**src/rtl/vga_timing_pkg.sv**
```systemverilog
// Shared VGA raster constants: default 640x480@60 porch/sync geometry and helpers
// used by the timing generator and by downstream screen drawers.
package vga_timing_pkg;

  localparam int DEFAULT_H_VISIBLE = 640;
  localparam int DEFAULT_H_FRONT   = 16;
  localparam int DEFAULT_H_SYNC    = 96;
  localparam int DEFAULT_H_BACK    = 48;

  localparam int DEFAULT_V_VISIBLE = 480;
  localparam int DEFAULT_V_FRONT   = 10;
  localparam int DEFAULT_V_SYNC    = 2;
  localparam int DEFAULT_V_BACK    = 33;

  localparam int SCREEN_WIDTH  = DEFAULT_H_VISIBLE;
  localparam int SCREEN_HEIGHT = DEFAULT_V_VISIBLE;

  // Both axis counters are 10 bits wide, so neither axis may exceed 1023 positions.
  localparam int COUNT_W   = 10;
  localparam int MAX_TOTAL = 1023;

  function automatic int axis_total(input int visible, input int front,
                                    input int sync_w, input int back);
    return visible + front + sync_w + back;
  endfunction

  localparam int DEFAULT_H_TOTAL = axis_total(DEFAULT_H_VISIBLE, DEFAULT_H_FRONT,
                                              DEFAULT_H_SYNC, DEFAULT_H_BACK);
  localparam int DEFAULT_V_TOTAL = axis_total(DEFAULT_V_VISIBLE, DEFAULT_V_FRONT,
                                              DEFAULT_V_SYNC, DEFAULT_V_BACK);

  function automatic logic sync_level(input logic active, input logic active_low);
    return active ^ active_low;
  endfunction

endpackage

```
**src/rtl/vga_axis_counter.sv**
```systemverilog
// One raster axis: a wrapping position counter with combinational decodes of
// the wrap point, the sync window and the visible window.
module vga_axis_counter
  import vga_timing_pkg::*;
#(
  parameter int VISIBLE = DEFAULT_H_VISIBLE,
  parameter int FRONT   = DEFAULT_H_FRONT,
  parameter int SYNC    = DEFAULT_H_SYNC,
  parameter int BACK    = DEFAULT_H_BACK
) (
  input  logic               clk,
  input  logic               rst_n,
  input  logic               enable,
  output logic [COUNT_W-1:0] count,
  output logic               wrap,
  output logic               sync_active,
  output logic               visible
);

  localparam int TOTAL      = axis_total(VISIBLE, FRONT, SYNC, BACK);
  localparam int SYNC_START = VISIBLE + FRONT;
  localparam int SYNC_END   = SYNC_START + SYNC;

  if (TOTAL > MAX_TOTAL) begin : g_total_check
    $fatal(1, "vga_axis_counter: axis total %0d exceeds %0d", TOTAL, MAX_TOTAL);
  end

  logic [COUNT_W-1:0] count_q;
  logic [COUNT_W-1:0] count_d;

  always_comb begin
    count_d = count_q;
    if (enable) begin
      count_d = wrap ? '0 : count_q + 1'b1;
    end
  end

  always_ff @(posedge clk or negedge rst_n) begin
    if (!rst_n) begin
      count_q <= '0;
    end else begin
      count_q <= count_d;
    end
  end

  assign count       = count_q;
  assign wrap        = (count_q == COUNT_W'(TOTAL - 1));
  assign sync_active = (count_q >= COUNT_W'(SYNC_START)) && (count_q < COUNT_W'(SYNC_END));
  assign visible     = (count_q < COUNT_W'(VISIBLE));

endmodule

```
**src/rtl/vga_timing_generator.sv**
```systemverilog
// VGA raster timing: registered row/column, display enable, sync pulses and
// line/frame strobes, all decoded from the same pre-edge counter value.
module vga_timing_generator
  import vga_timing_pkg::*;
#(
  parameter int H_VISIBLE       = DEFAULT_H_VISIBLE,
  parameter int H_FRONT         = DEFAULT_H_FRONT,
  parameter int H_SYNC          = DEFAULT_H_SYNC,
  parameter int H_BACK          = DEFAULT_H_BACK,
  parameter int V_VISIBLE       = DEFAULT_V_VISIBLE,
  parameter int V_FRONT         = DEFAULT_V_FRONT,
  parameter int V_SYNC          = DEFAULT_V_SYNC,
  parameter int V_BACK          = DEFAULT_V_BACK,
  parameter bit SYNC_ACTIVE_LOW = 1'b1
) (
  input  logic        vga_clock,
  input  logic        reset,
  input  logic        pixel_tick,
  output logic [31:0] row,
  output logic [31:0] column,
  output logic        display_enable,
  output logic        hsync,
  output logic        vsync,
  output logic        line_start,
  output logic        frame_start
);

  localparam logic SYNC_IDLE = sync_level(1'b0, SYNC_ACTIVE_LOW);

  logic [COUNT_W-1:0] h_count;
  logic [COUNT_W-1:0] v_count;
  logic               h_wrap;
  logic               h_sync_active;
  logic               h_visible;
  logic               v_wrap_unused;
  logic               v_sync_active;
  logic               v_visible;

  vga_axis_counter #(
    .VISIBLE (H_VISIBLE),
    .FRONT   (H_FRONT),
    .SYNC    (H_SYNC),
    .BACK    (H_BACK)
  ) u_h_axis (
    .clk         (vga_clock),
    .rst_n       (reset),
    .enable      (pixel_tick),
    .count       (h_count),
    .wrap        (h_wrap),
    .sync_active (h_sync_active),
    .visible     (h_visible)
  );

  // The vertical axis advances only on the tick that wraps the horizontal axis.
  vga_axis_counter #(
    .VISIBLE (V_VISIBLE),
    .FRONT   (V_FRONT),
    .SYNC    (V_SYNC),
    .BACK    (V_BACK)
  ) u_v_axis (
    .clk         (vga_clock),
    .rst_n       (reset),
    .enable      (pixel_tick && h_wrap),
    .count       (v_count),
    .wrap        (v_wrap_unused),
    .sync_active (v_sync_active),
    .visible     (v_visible)
  );

  logic [COUNT_W-1:0] row_q,    row_d;
  logic [COUNT_W-1:0] column_q, column_d;
  logic               display_enable_q, display_enable_d;
  logic               hsync_q,       hsync_d;
  logic               vsync_q,       vsync_d;
  logic               line_start_q,  line_start_d;
  logic               frame_start_q, frame_start_d;

  // Strobes default low so they last exactly one cycle even when ticks are sparse.
  always_comb begin
    row_d            = row_q;
    column_d         = column_q;
    display_enable_d = display_enable_q;
    hsync_d          = hsync_q;
    vsync_d          = vsync_q;
    line_start_d     = 1'b0;
    frame_start_d    = 1'b0;
    if (pixel_tick) begin
      row_d            = v_count;
      column_d         = h_count;
      display_enable_d = h_visible && v_visible;
      hsync_d          = sync_level(h_sync_active, SYNC_ACTIVE_LOW);
      vsync_d          = sync_level(v_sync_active, SYNC_ACTIVE_LOW);
      line_start_d     = (h_count == '0);
      frame_start_d    = (h_count == '0) && (v_count == '0);
    end
  end

  always_ff @(posedge vga_clock or negedge reset) begin
    if (!reset) begin
      row_q            <= '0;
      column_q         <= '0;
      display_enable_q <= 1'b0;
      hsync_q          <= SYNC_IDLE;
      vsync_q          <= SYNC_IDLE;
      line_start_q     <= 1'b0;
      frame_start_q    <= 1'b0;
    end else begin
      row_q            <= row_d;
      column_q         <= column_d;
      display_enable_q <= display_enable_d;
      hsync_q          <= hsync_d;
      vsync_q          <= vsync_d;
      line_start_q     <= line_start_d;
      frame_start_q    <= frame_start_d;
    end
  end

  assign row            = {{(32 - COUNT_W){1'b0}}, row_q};
  assign column         = {{(32 - COUNT_W){1'b0}}, column_q};
  assign display_enable = display_enable_q;
  assign hsync          = hsync_q;
  assign vsync          = vsync_q;
  assign line_start     = line_start_q;
  assign frame_start    = frame_start_q;

endmodule
```
**config.mk**
```make
export PLATFORM = ihp-sg13g2
export DESIGN_NAME = vga_timing_generator
export DESIGN_NICKNAME = d
export VERILOG_FILES = /design/src/rtl/vga_timing_pkg.sv /design/src/rtl/vga_axis_counter.sv /design/src/rtl/vga_timing_generator.sv
export SDC_FILE = /design/constraint.sdc
export NUM_CORES = 1
export LEC_CHECK = 0
export BUFFER_PORTS_ARGS = -buffer_cell sg13g2_buf_2
export CAP_MARGIN = 20
export CORE_MARGIN = 24
export CORE_UTILIZATION = 52
export DETAILED_ROUTE_END_ITERATION = 16
export PLACE_DENSITY = 0.88
export SLEW_MARGIN = 20
export SYNTH_ARGS = -nofsm -noshare
export SYNTH_HDL_FRONTEND = slang
export SYNTH_SLANG_ARGS = --single-unit
```
**constraint.sdc**
```tcl
create_clock -name vga_clock -period 1.3 [get_ports vga_clock]
set_input_delay 0.065 -clock vga_clock [delete_from_list [all_inputs] [get_ports vga_clock]]
set_output_delay 0.065 -clock vga_clock [all_outputs]
set_load 0.1 [all_outputs]
```
# Yosys cells after proc, flatten, opt, wreduce, memory -nomap -nowiden
# Cells that the tools add are included.
# op_classes
n_mux	4
n_addsub	2
n_eq_ne	2
reduce_logical	7
order_cmp	6
n_bitwise	2
# op_table
cell	count
$add 10x1->10 const B	2
$eq 10x10->1 const B	2
$logic_not 10->1	2
$lt 10x10->1 const B	2
$lt 10x9->1 const B	2
$mux 10	2
$ge 10x10->1 const B	1
$ge 10x9->1 const B	1
$logic_and 1x1->1	5
$mux 1	2
$not 1->1	2
# totals
out_inout_bits	69
in_bits	3
regBits	45
word_cells	32

# Depth between registers and ports, before layout
# Gate-level depths: netlist (run 1).
# depth
depth_word	3
ltp_mapped	5

# Modules after synthesis
# A second synthesis (run 1) with hierarchy kept.
# unflattened
hier_cells	209
hier_area_um2	3998.9
# modules_own_cells
mod	area_each_um2	instances	cells_each	seq_area_each_um2
vga_timing_generator	2213.6	1	114	1224.7
vga_axis_counter at u_v_axis	912.6	1	49	489.9
vga_axis_counter at u_h_axis	872.7	1	46	489.9

# Worst setup path before layout (run 1)
# No wires, ideal clock.
# synth_timing
path_type	register to register
start	register u_h_axis.count_q[0] (netlist: u_h_axis.count[0])
end	register u_v_axis.count_q[9] (netlist: u_v_axis.count[9])
t_required_ns	1.173
setup_ns	0.127
arrival_time_ns	0.885
synth_period_minus_slack_ns	1.012
path_stages_with_launch	6
setup_slack_ns	0.288
path_cell_list	dfrbpq_1 and4_2 nand3_1 buf_4 or4_1 a22oi_1
# synth_between
elab_chain_cells	2
# synth_lines
element	line	rtl
start: declaration	vga_axis_counter.sv:28	logic [COUNT_W-1:0] count_q;
start signal: assignment	vga_axis_counter.sv:42	count_q <= count_d;
$eq 10x10->1	vga_axis_counter.sv:47	assign wrap = (count_q == COUNT_W'(TOTAL - 1));
$logic_and 1x1->1	vga_timing_generator.sv:63	.enable (pixel_tick && h_wrap),
end signal: assignment	vga_axis_counter.sv:42	
end: declaration	vga_axis_counter.sv:28	
# No other way between the ends.
# A chain may end at the register's enable or synchronous reset.

# Final worst setup path (run 1)
# layout_timing
start	register u_h_axis.count_q[0] (netlist: u_h_axis.count[0])
end	register u_h_axis.count_q[8] (netlist: u_h_axis.count[8])
# layout_between
elab_chain_cells	2
elab_cells_between_ends	3
cone_classes	add/sub (1); eq/ne (1); mux (1)
# layout_lines
element	line	rtl
$add 10x1->10 or $eq 10x10->1 (tied branches)	vga_axis_counter.sv:34, vga_axis_counter.sv:47	
$mux 10 (*)	vga_axis_counter.sv:34	count_d = wrap ? '0 : count_q + 1'b1;
# Mark *: on every way between the ends. The rest lies on a longest branch, timed or not.

==> results of run 1 <==
-- worst max-delay path by stage --
stage,endpoint,cells after the start
after global routing,u_h_axis.count[9]$_DFFE_PN0P_,5
after global placement,u_v_axis.count[9]$_DFFE_PN0P_,5
after detailed placement,u_v_axis.count[2]$_DFFE_PN0P_,5
final,u_h_axis.count[8]$_DFFE_PN0P_,5
after floorplan,u_v_axis.count[9]$_DFFE_PN0P_,5
after CTS,u_v_axis.count[2]$_DFFE_PN0P_,5
-- what timing repair did --
action / 4_1_cts / 5_1_grt
resized for setup: 0 / 0
endpoints found under the setup margin: 0 / 2
setup buffers: 0 / 1
-- sequential cells by signal, summed over array words and instances, names as in the netlist --
name,flops
column_q,10
row_q,10
u_h_axis.count,10
u_v_axis.count,10
display_enable,1
frame_start,1
hsync,1
line_start,1
vsync,1
-- layout make-up --
class | instances | area share
Sequential cell | 45 | 0.501
Multi-Input combinational cell | 103 | 0.293
Timing Repair Buffer | 46 | 0.0890
Tie cell | 44 | 0.0725
Clock buffer | 9 | 0.0297
Inverter | 9 | 0.0111
Clock inverter | 3 | 0.00371
-- power breakdown --
part	internal, mW	total (mW)	switching (mW)
registers	2.09	2.22	0.125
clock network	0.261	0.553	0.291
logic	0.170	0.869	0.698
-- logic make-up (layout without fill, tap and decap cells) --
logic type	count (synthesis)	after routing	share of synthesized area
AOI/OAI and AO/OA	13	13	0.0321
buffers and inverters	60	67	0.113
and+or+nand+nor	56	56	0.151
xor gates and xnor gates	13	13	0.0478
other	1	44	0.00184
DFF	45	45	0.558
muxes	21	21	0.0965
-- cell usage after synthesis --
cell      instances  area (um^2)
dfrbpq_1         45         2200
buf_1            46          334
nand4_1           8         87.1
and2_1            3         27.2
and4_2            1         16.3
nor4_1            3         32.7
nand3b_1          1         12.7
nor4_2            3         65.3
nor3_1            7         63.5
o21ai_1           8         72.6
inv_1             9         49.0
a21o_1            1         12.7
nor2b_1           1         9.07
buf_2             2         18.1
mux2_1           21          381
nand2b_1          1         9.07
nor2_1            2         14.5
and4_1            3         43.5
nand3_1          11         99.8
xor2_1            4         58.1
buf_4             3         43.5
tielo             1         7.26
a21oi_1           1         9.07
and3_1            1         12.7
xnor2_1           9          131
or4_1             3         43.5
nand2_1           8         58.1
a22oi_1           3         32.5
-- layer usage --
metal / GRT usage / vias to the layer above
Metal5: 0 / -
Metal2: 0.130 / 599
Metal1: - / 772
Metal4: 0 / 0
Metal3: 0.0892 / 13
-- per-stage QoR --
stage	utilization	hold WS (ns)	worst slack (ns)
floorplan	-	0.162	0.288
global placement	0.587	0.269	0.187
detailed placement	0.587	0.263	0.119
CTS	0.607	0.0167	0.125
global route	0.609	0.00649	0.0481
finish	0.609	0.0316	0.142
==> impl_metrics.toml, run 1 <==
[outcome]
status = "finished, final reports clean"

[power_and_ir_drop]
p_leak_nw = 196
power.density_mw_per_mm2 = 827
vdd_drop_max_uv = 7240
total_power_mw = 3.64

[floorplanning]
io-pin-count = 72
die_h_um = 135
rows = 22
tap_cells = 0
die_width_um = 135
start_util = 0.546
fp.dieArea_mm2 = 0.0183
coreArea_mm2 = 0.00722

[routing]
wl_metal4_um = 84
highest_layer = "Metal4"
drc = 0
wl_metal3_um = 3080
drt_iter0_drc = 49
via_per_inst = 5.34
wl_per_cell_um = 26.7
metal2_length_um = 3740
drt-pass1-iter-count = 4
vias = 1384
drtAntennaViolNets = 0
drt-total-wl_um = 6910

[final_layout]
final_cell_count_no_fill = 259
multi_input_comb_area_mm2 = 0.00129
final_cell_mix = "dfrbpq_1, tielo, buf_2"
final_nets = 261
drive_above_1_share = 0.162
fillers = 377
areaGrowthSynthToFinish_pct = 11.5
seq_area_mm2 = 0.00220
layout_commonest_cell = "dfrbpq_1"
antenna_cells = 0
final_area_mm2 = 0.00440

[setup_path]
endpoint_kind = "register"
slowest_delay_ns = 0.24
critPathMaxFanout = 7
critPathLaunch = "u_h_axis.count[0]$_DFFE_PN0P_"
cp.arrival_ns = 1.27
cp_top_family = "simple AND/OR/NAND/NOR gates"
rrSetupSlack_ns = 0.14
cp.required_ns = 1.41
critPathLaunchType = "register"
reg2reg_from = "u_h_axis.count[0]$_DFFE_PN0P_"
criticalPathCategory = "reg -> reg"
reg2reg_depth = 5
crit_buf_inv = 1
r2r-end = "u_h_axis.count[8]$_DFFE_PN0P_"
crit_slowest_cell = "dfrbpq_1"
path_cells = "and4_2 -> and3_1 -> buf_1 -> a22oi_1 -> mux2_1"

[hold_path]
hold_path.class = "in -> async"

[sta]
drv_fanout = 0
fmax_mhz = 863
rsz0062_at_grt = "no"
hold_violations = 0
tightest_slew_ns = 0.305
fin_crit_sh = 0.891
skew_ns = 0.00400
setup_viol = 0
tns_ns = 0
slew_headroom = 0.878
finalCriticalPeriod_ns = 1.16
drv_slew = 0

[clock_tree]
clkSinkCount = 45
ctsHoldBuffers = 0
h-tree-depth = 3
clock_path_buffers = 2
clkLatencyLatePin_ns = 0.23
cts_tree = "done"
cts_root_buf = "buf_4"
clkSlewWorstSetupHoldPaths_ns = 0.04
cts_made_buffers = 9

[placed_design]
place_congestion = 0.525
dp.cells = 246
place_area_mm2 = 0.00424
io_buffers = 27
hpwl_um = 5540

[global_route]
grt_max_degree = 9
antenna_found_initial = 0
grt_pass1_wl_um = 10500
grt-ovfl-total = 0
grt_pass1_vias = 1545
track_usage = 0.0537

[logic_synthesis]
ys_seq_area_frac = 0.558
synthesis.area_mm2 = 0.00395
syn_inst = 209
synth.distinct_cells = 28
avgSynthCellArea_um2 = 18.9
ys_ff_latch = 45
yosysWarnings = 1

[job]
maxCapViolCount = 0
No activity file was read; power rests on OpenSTA's default activity.
==> run 2, diff against run 1 <==
--- a/config.mk
+++ b/config.mk
@@ -10,6 +10,7 @@
 export CORE_MARGIN = 24
 export CORE_UTILIZATION = 52
 export DETAILED_ROUTE_END_ITERATION = 16
+export HOLD_SLACK_MARGIN = 0.12
 export PLACE_DENSITY = 0.88
 export SLEW_MARGIN = 20
 export SYNTH_ARGS = -nofsm -noshare
==> run 2 against run 1 <==
Worst setup slack lost 0.075 ns; clock power is essentially flat; cell count grew 0.77%; critical path type is now in -> reg; critical endpoint unchanged; clock-buffer cell count is the same; largest cell class unchanged.
==> impl_metrics.toml, run 2 (synthesized netlist as in run 1, its figures left out) <==
[floorplanning]
die_width_um = 135
fp.dieArea_mm2 = 0.0183
io-pin-count = 72
tap_cells = 0
coreArea_mm2 = 0.00722
rows = 22
start_util = 0.546
die_h_um = 135

[global_route]
antenna_found_initial = 0
track_usage = 0.0539
grt-ovfl-total = 0
grt_pass1_vias = 1550
grt_pass1_wl_um = 10600
grt_max_degree = 9

[sta]
holdWs_ns = 0.294
finalCriticalPeriod_ns = 1.23
hold_violations = 0
slew_headroom = 0.878
drv_slew = 0
fmax_mhz = 811
rsz0062_at_grt = "no"
setup_viol = 0
tns_ns = 0
drv_fanout = 0
tightest_slew_ns = 0.305
fin_crit_sh = 0.949
skew_ns = 0.00400
worst_slack_ns = 0.0665

[routing]
wl_metal3_um = 3080
drc = 0
metal2_length_um = 3770
wl_per_cell_um = 26.6
via_per_inst = 5.33
highest_layer = "Metal4"
drt-pass1-iter-count = 4
drt-total-wl_um = 6940
wl_metal4_um = 84
drt_iter0_drc = 57
drtAntennaViolNets = 0
vias = 1390

[placed_design]
io_buffers = 27
place_congestion = 0.525
hpwl_um = 5540
dp_slack_ns = 0.119
dp.cells = 246

[setup_path]
path_cells = "dlygate4sd3_1 -> buf_2 -> and4_2 -> and3_1 -> buf_1 -> a22oi_1 -> mux2_1"
criticalPathCategory = "in -> reg"
cp.required_ns = 1.41
slowest_delay_ns = 0.34
crit_end = "u_h_axis.count[8]$_DFFE_PN0P_"
endpoint_kind = "register"
reg2reg_from = "u_h_axis.count[0]$_DFFE_PN0P_"
critPathLaunchType = "input port"
rrSetupSlack_ns = 0.14
r2r-end = "u_h_axis.count[8]$_DFFE_PN0P_"
reg2reg_depth = 5
cp.arrival_ns = 1.35
critPathMaxFanout = 8
critPathLaunch = "pixel_tick"
crit_slowest_cell = "dlygate4sd3_1"

[outcome]
status = "finished, final reports clean"

[final_layout]
antenna_cells = 0
areaGrowthSynthToFinish_pct = 12.4
layout_commonest_cell = "dfrbpq_1"
final_cell_mix = "dfrbpq_1, tielo, buf_2"
drive_above_1_share = 0.161
post-route-util = 0.614
final_nets = 263
final_cell_count_no_fill = 261

[clock_tree]
cts_root_buf = "buf_4"
clkSinkCount = 45
h-tree-depth = 3
clkSlewWorstSetupHoldPaths_ns = 0.04
clock_path_buffers = 2
clkLatencyLatePin_ns = 0.23
cts_made_buffers = 9
cts_tree = "done"

[job]
maxCapViolCount = 0

[power_and_ir_drop]
p_leak_nw = 195
power.density_mw_per_mm2 = 821
vdd_drop_max_uv = 7240

[hold_path]
hold_path.class = "reg -> reg"
-- run 2: worst max-delay path, delay by kind of cell --
kind            cells  cell delay (ns)
buf+inv             3             0.60
simple gates        2             0.47
mux                 1             0.13
compound gates      1             0.08
-- run 2: final cells by class --
cell class                 instances  area (um^2)
tie                               44          319
sequential                        45         2200
clock buffer                       9          131
clock inverter                     3         16.3
fill                             372         2790
timing repair buffer              48          425
multi-input combinational        103         1290
inverter                           9         49.0
-- run 2: worst min-delay path by stage --
stage	endpoint	cells past startpoint	slack, ns	start
6_report	column_q[0]$_DFFE_PN0P_	2	0.29	column_q[0]$_DFFE_PN0P_
5_1_grt	hsync$_DFFE_PN1P_	2	0.32	hsync$_DFFE_PN1P_
4_1_cts	column_q[0]$_DFFE_PN0P_	2	0.30	column_q[0]$_DFFE_PN0P_
3_5_place_dp	column_q[7]$_DFFE_PN0P_	1	0.26	reset
3_3_place_gp	column_q[7]$_DFFE_PN0P_	1	0.27	reset
2_1_floorplan	column_q[0]$_DFFE_PN0P_	0	0.16	reset
-- run 2: per-stage QoR --
stage / power [mW] / instance area, um^2
3_5_place_dp: 3.11 / 4240
6_report: 3.64 / 4440
2_1_floorplan: 2.98 / 4260
3_3_place_gp: 3.10 / 4240
5_1_grt: 3.79 / 4440
4_1_cts: 3.67 / 4420
-- run 2: metal layers --
layer   up-vias  global-route usage
Metal1      776                   -
Metal2      601               0.131
Metal3       13              0.0892
Metal4        0                   0
Metal5        -                   0
-- run 2: what timing repair did --
action                                  4_1_cts  5_1_grt
endpoints found under the hold margin         5        0
setup buffers                                 0        1
hold buffers                                  2        0
resized for setup                             0        0
endpoints found under the setup margin        0        5
-- run 2: power by group --
group | internal [mW] | switching (mW)
clock network | 0.261 | 0.291
logic | 0.174 | 0.698
registers | 2.09 | 0.125
==> run 3, diff against run 2 <==
--- a/config.mk
+++ b/config.mk
@@ -8,10 +8,10 @@
 export BUFFER_PORTS_ARGS = -buffer_cell sg13g2_buf_2
 export CAP_MARGIN = 20
 export CORE_MARGIN = 24
-export CORE_UTILIZATION = 52
+export CORE_UTILIZATION = 40
 export DETAILED_ROUTE_END_ITERATION = 16
 export HOLD_SLACK_MARGIN = 0.12
-export PLACE_DENSITY = 0.88
+export PLACE_DENSITY = 0.72
 export SLEW_MARGIN = 20
 export SYNTH_ARGS = -nofsm -noshare
 export SYNTH_HDL_FRONTEND = slang
==> run 3 against run 2 <==
Non-clock buffer count is 1 lower; clock power hardly changed; largest cell class unchanged; combinational power is 1% higher; critical path depth is 2 lower; worst setup slack better by 0.040 ns; clock skew is 0.0011 ns higher; die area is 19% higher; cell count is 0.38% lower.
==> impl_metrics.toml, run 3 (synthesized netlist as in run 1, its figures left out) <==
[power_and_ir_drop]
vdd_drop_max_uv = 7710
total_power_mw = 3.65
power.density_mw_per_mm2 = 826
p_leak_nw = 325

[placed_design]
place_congestion = 0.533
place_area_mm2 = 0.00426
dp_slack_ns = 0.114
dp.cells = 247
hpwl_um = 5460
io_buffers = 27

[sta]
fin_crit_sh = 0.918
drv_fanout = 0
holdWs_ns = 0.136
slew_headroom = 0.892
rsz0062_at_grt = "no"
tightest_slew_ns = 0.271
finalCriticalPeriod_ns = 1.19
setup_viol = 0
fmax_mhz = 838
skew_ns = 0.00512
hold_violations = 0
worst_slack_ns = 0.107
drv_slew = 0
tns_ns = 0

[setup_path]
rrSetupSlack_ns = 0.11
endpoint_kind = "register"
critPathLaunch = "u_h_axis.count[0]$_DFFE_PN0P_"
r2r-end = "u_h_axis.count[5]$_DFFE_PN0P_"
critPathMaxFanout = 6
criticalPathCategory = "reg -> reg"
critPathLaunchType = "register"
cp.required_ns = 1.41
cp.arrival_ns = 1.31
reg2reg_depth = 5
reg2reg_from = "u_h_axis.count[0]$_DFFE_PN0P_"

[final_layout]
fillers = 555
layout_commonest_cell = "dfrbpq_1"
seq_area_mm2 = 0.00220
final_nets = 262
multi_input_comb_area_mm2 = 0.00129
final_cell_count_no_fill = 260
final_area_mm2 = 0.00442
drive_above_1_share = 0.173
areaGrowthSynthToFinish_pct = 11.9
final_cell_mix = "dfrbpq_1, tielo, buf_2"
post-route-util = 0.473
antenna_cells = 0

[clock_tree]
cts_tree = "done"
clkSinkCount = 45
clkLatencyLatePin_ns = 0.23
clock_path_buffers = 2
h-tree-depth = 3
cts_made_buffers = 9
cts_root_buf = "buf_4"
clkSlewWorstSetupHoldPaths_ns = 0.04

[hold_path]
hold_start = "pixel_tick"
whs_path_depth = 3
hold_path.class = "in -> reg"
min_to = "u_h_axis.count[3]$_DFFE_PN0P_"

[job]
maxCapViolCount = 0

[outcome]
status = "finished, final reports clean"

[routing]
drt-total-wl_um = 6840
metal2_length_um = 3480
drt_iter0_drc = 75
drt-pass1-iter-count = 4
wl_per_cell_um = 26.3
via_per_inst = 5.40
wl_metal4_um = 39
wl_metal3_um = 3310
vias = 1404
drtAntennaViolNets = 0
drc = 0

[global_route]
grt-ovfl-total = 0
track_usage = 0.0442
antenna_found_initial = 0
grt_pass1_vias = 1556
grt_pass1_wl_um = 10500
grt_max_degree = 9

[floorplanning]
tap_cells = 0
die_h_um = 147
rows = 25
coreArea_mm2 = 0.00934
io-pin-count = 72
fp.dieArea_mm2 = 0.0217
die_width_um = 147
start_util = 0.423
-- run 3: where the power goes --
| part | internal, mW | total, mW | switching, mW |
|---|---|---|---|
| clock network | 0.261 | 0.552 | 0.291 |
| registers | 2.09 | 2.21 | 0.118 |
| logic | 0.176 | 0.884 | 0.708 |
-- run 3: layer usage --
layer	GRT usage	vias up	share of wire
Metal3	0.0787	8	0.48
Metal1	-	775	-
Metal4	0	0	0.0057
Metal5	0	-	0
Metal2	0.100	621	0.51
-- run 3: how the worst max path moves through the flow --
stage / to / slack, ns / cells after the start
floorplan: u_v_axis.count[9]$_DFFE_PN0P_ / 0.29 / 5
global placement: u_v_axis.count[9]$_DFFE_PN0P_ / 0.15 / 4
detailed placement: u_h_axis.count[5]$_DFFE_PN0P_ / 0.11 / 5
CTS: u_h_axis.count[5]$_DFFE_PN0P_ / 0.11 / 5
global route: u_v_axis.count[9]$_DFFE_PN0P_ / 0.04 / 5
finish: u_h_axis.count[5]$_DFFE_PN0P_ / 0.11 / 5
-- run 3: cell type report --
type / instances / area share
tie cells: 44 / 0.0722
inverters: 9 / 0.0111
clock inverters: 3 / 0.00369
clock buffers: 9 / 0.0296
multi-input cells: 103 / 0.292
repair buffers: 47 / 0.0924
flip-flops and latches: 45 / 0.499
-- run 3: worst max-delay path, cell delays in order, from the launching register on --
cell,delay (ns)
dfrbpq_1,0.24
and4_2,0.23
nand3_1,0.24
buf_1,0.15
nor3_1,0.12
a21o_1,0.09
-- run 3: what timing repair did --
action	in CTS	in global routing
endpoints found under the hold margin	4	0
setup buffers	0	0
hold buffers	1	0
resized for setup	0	0
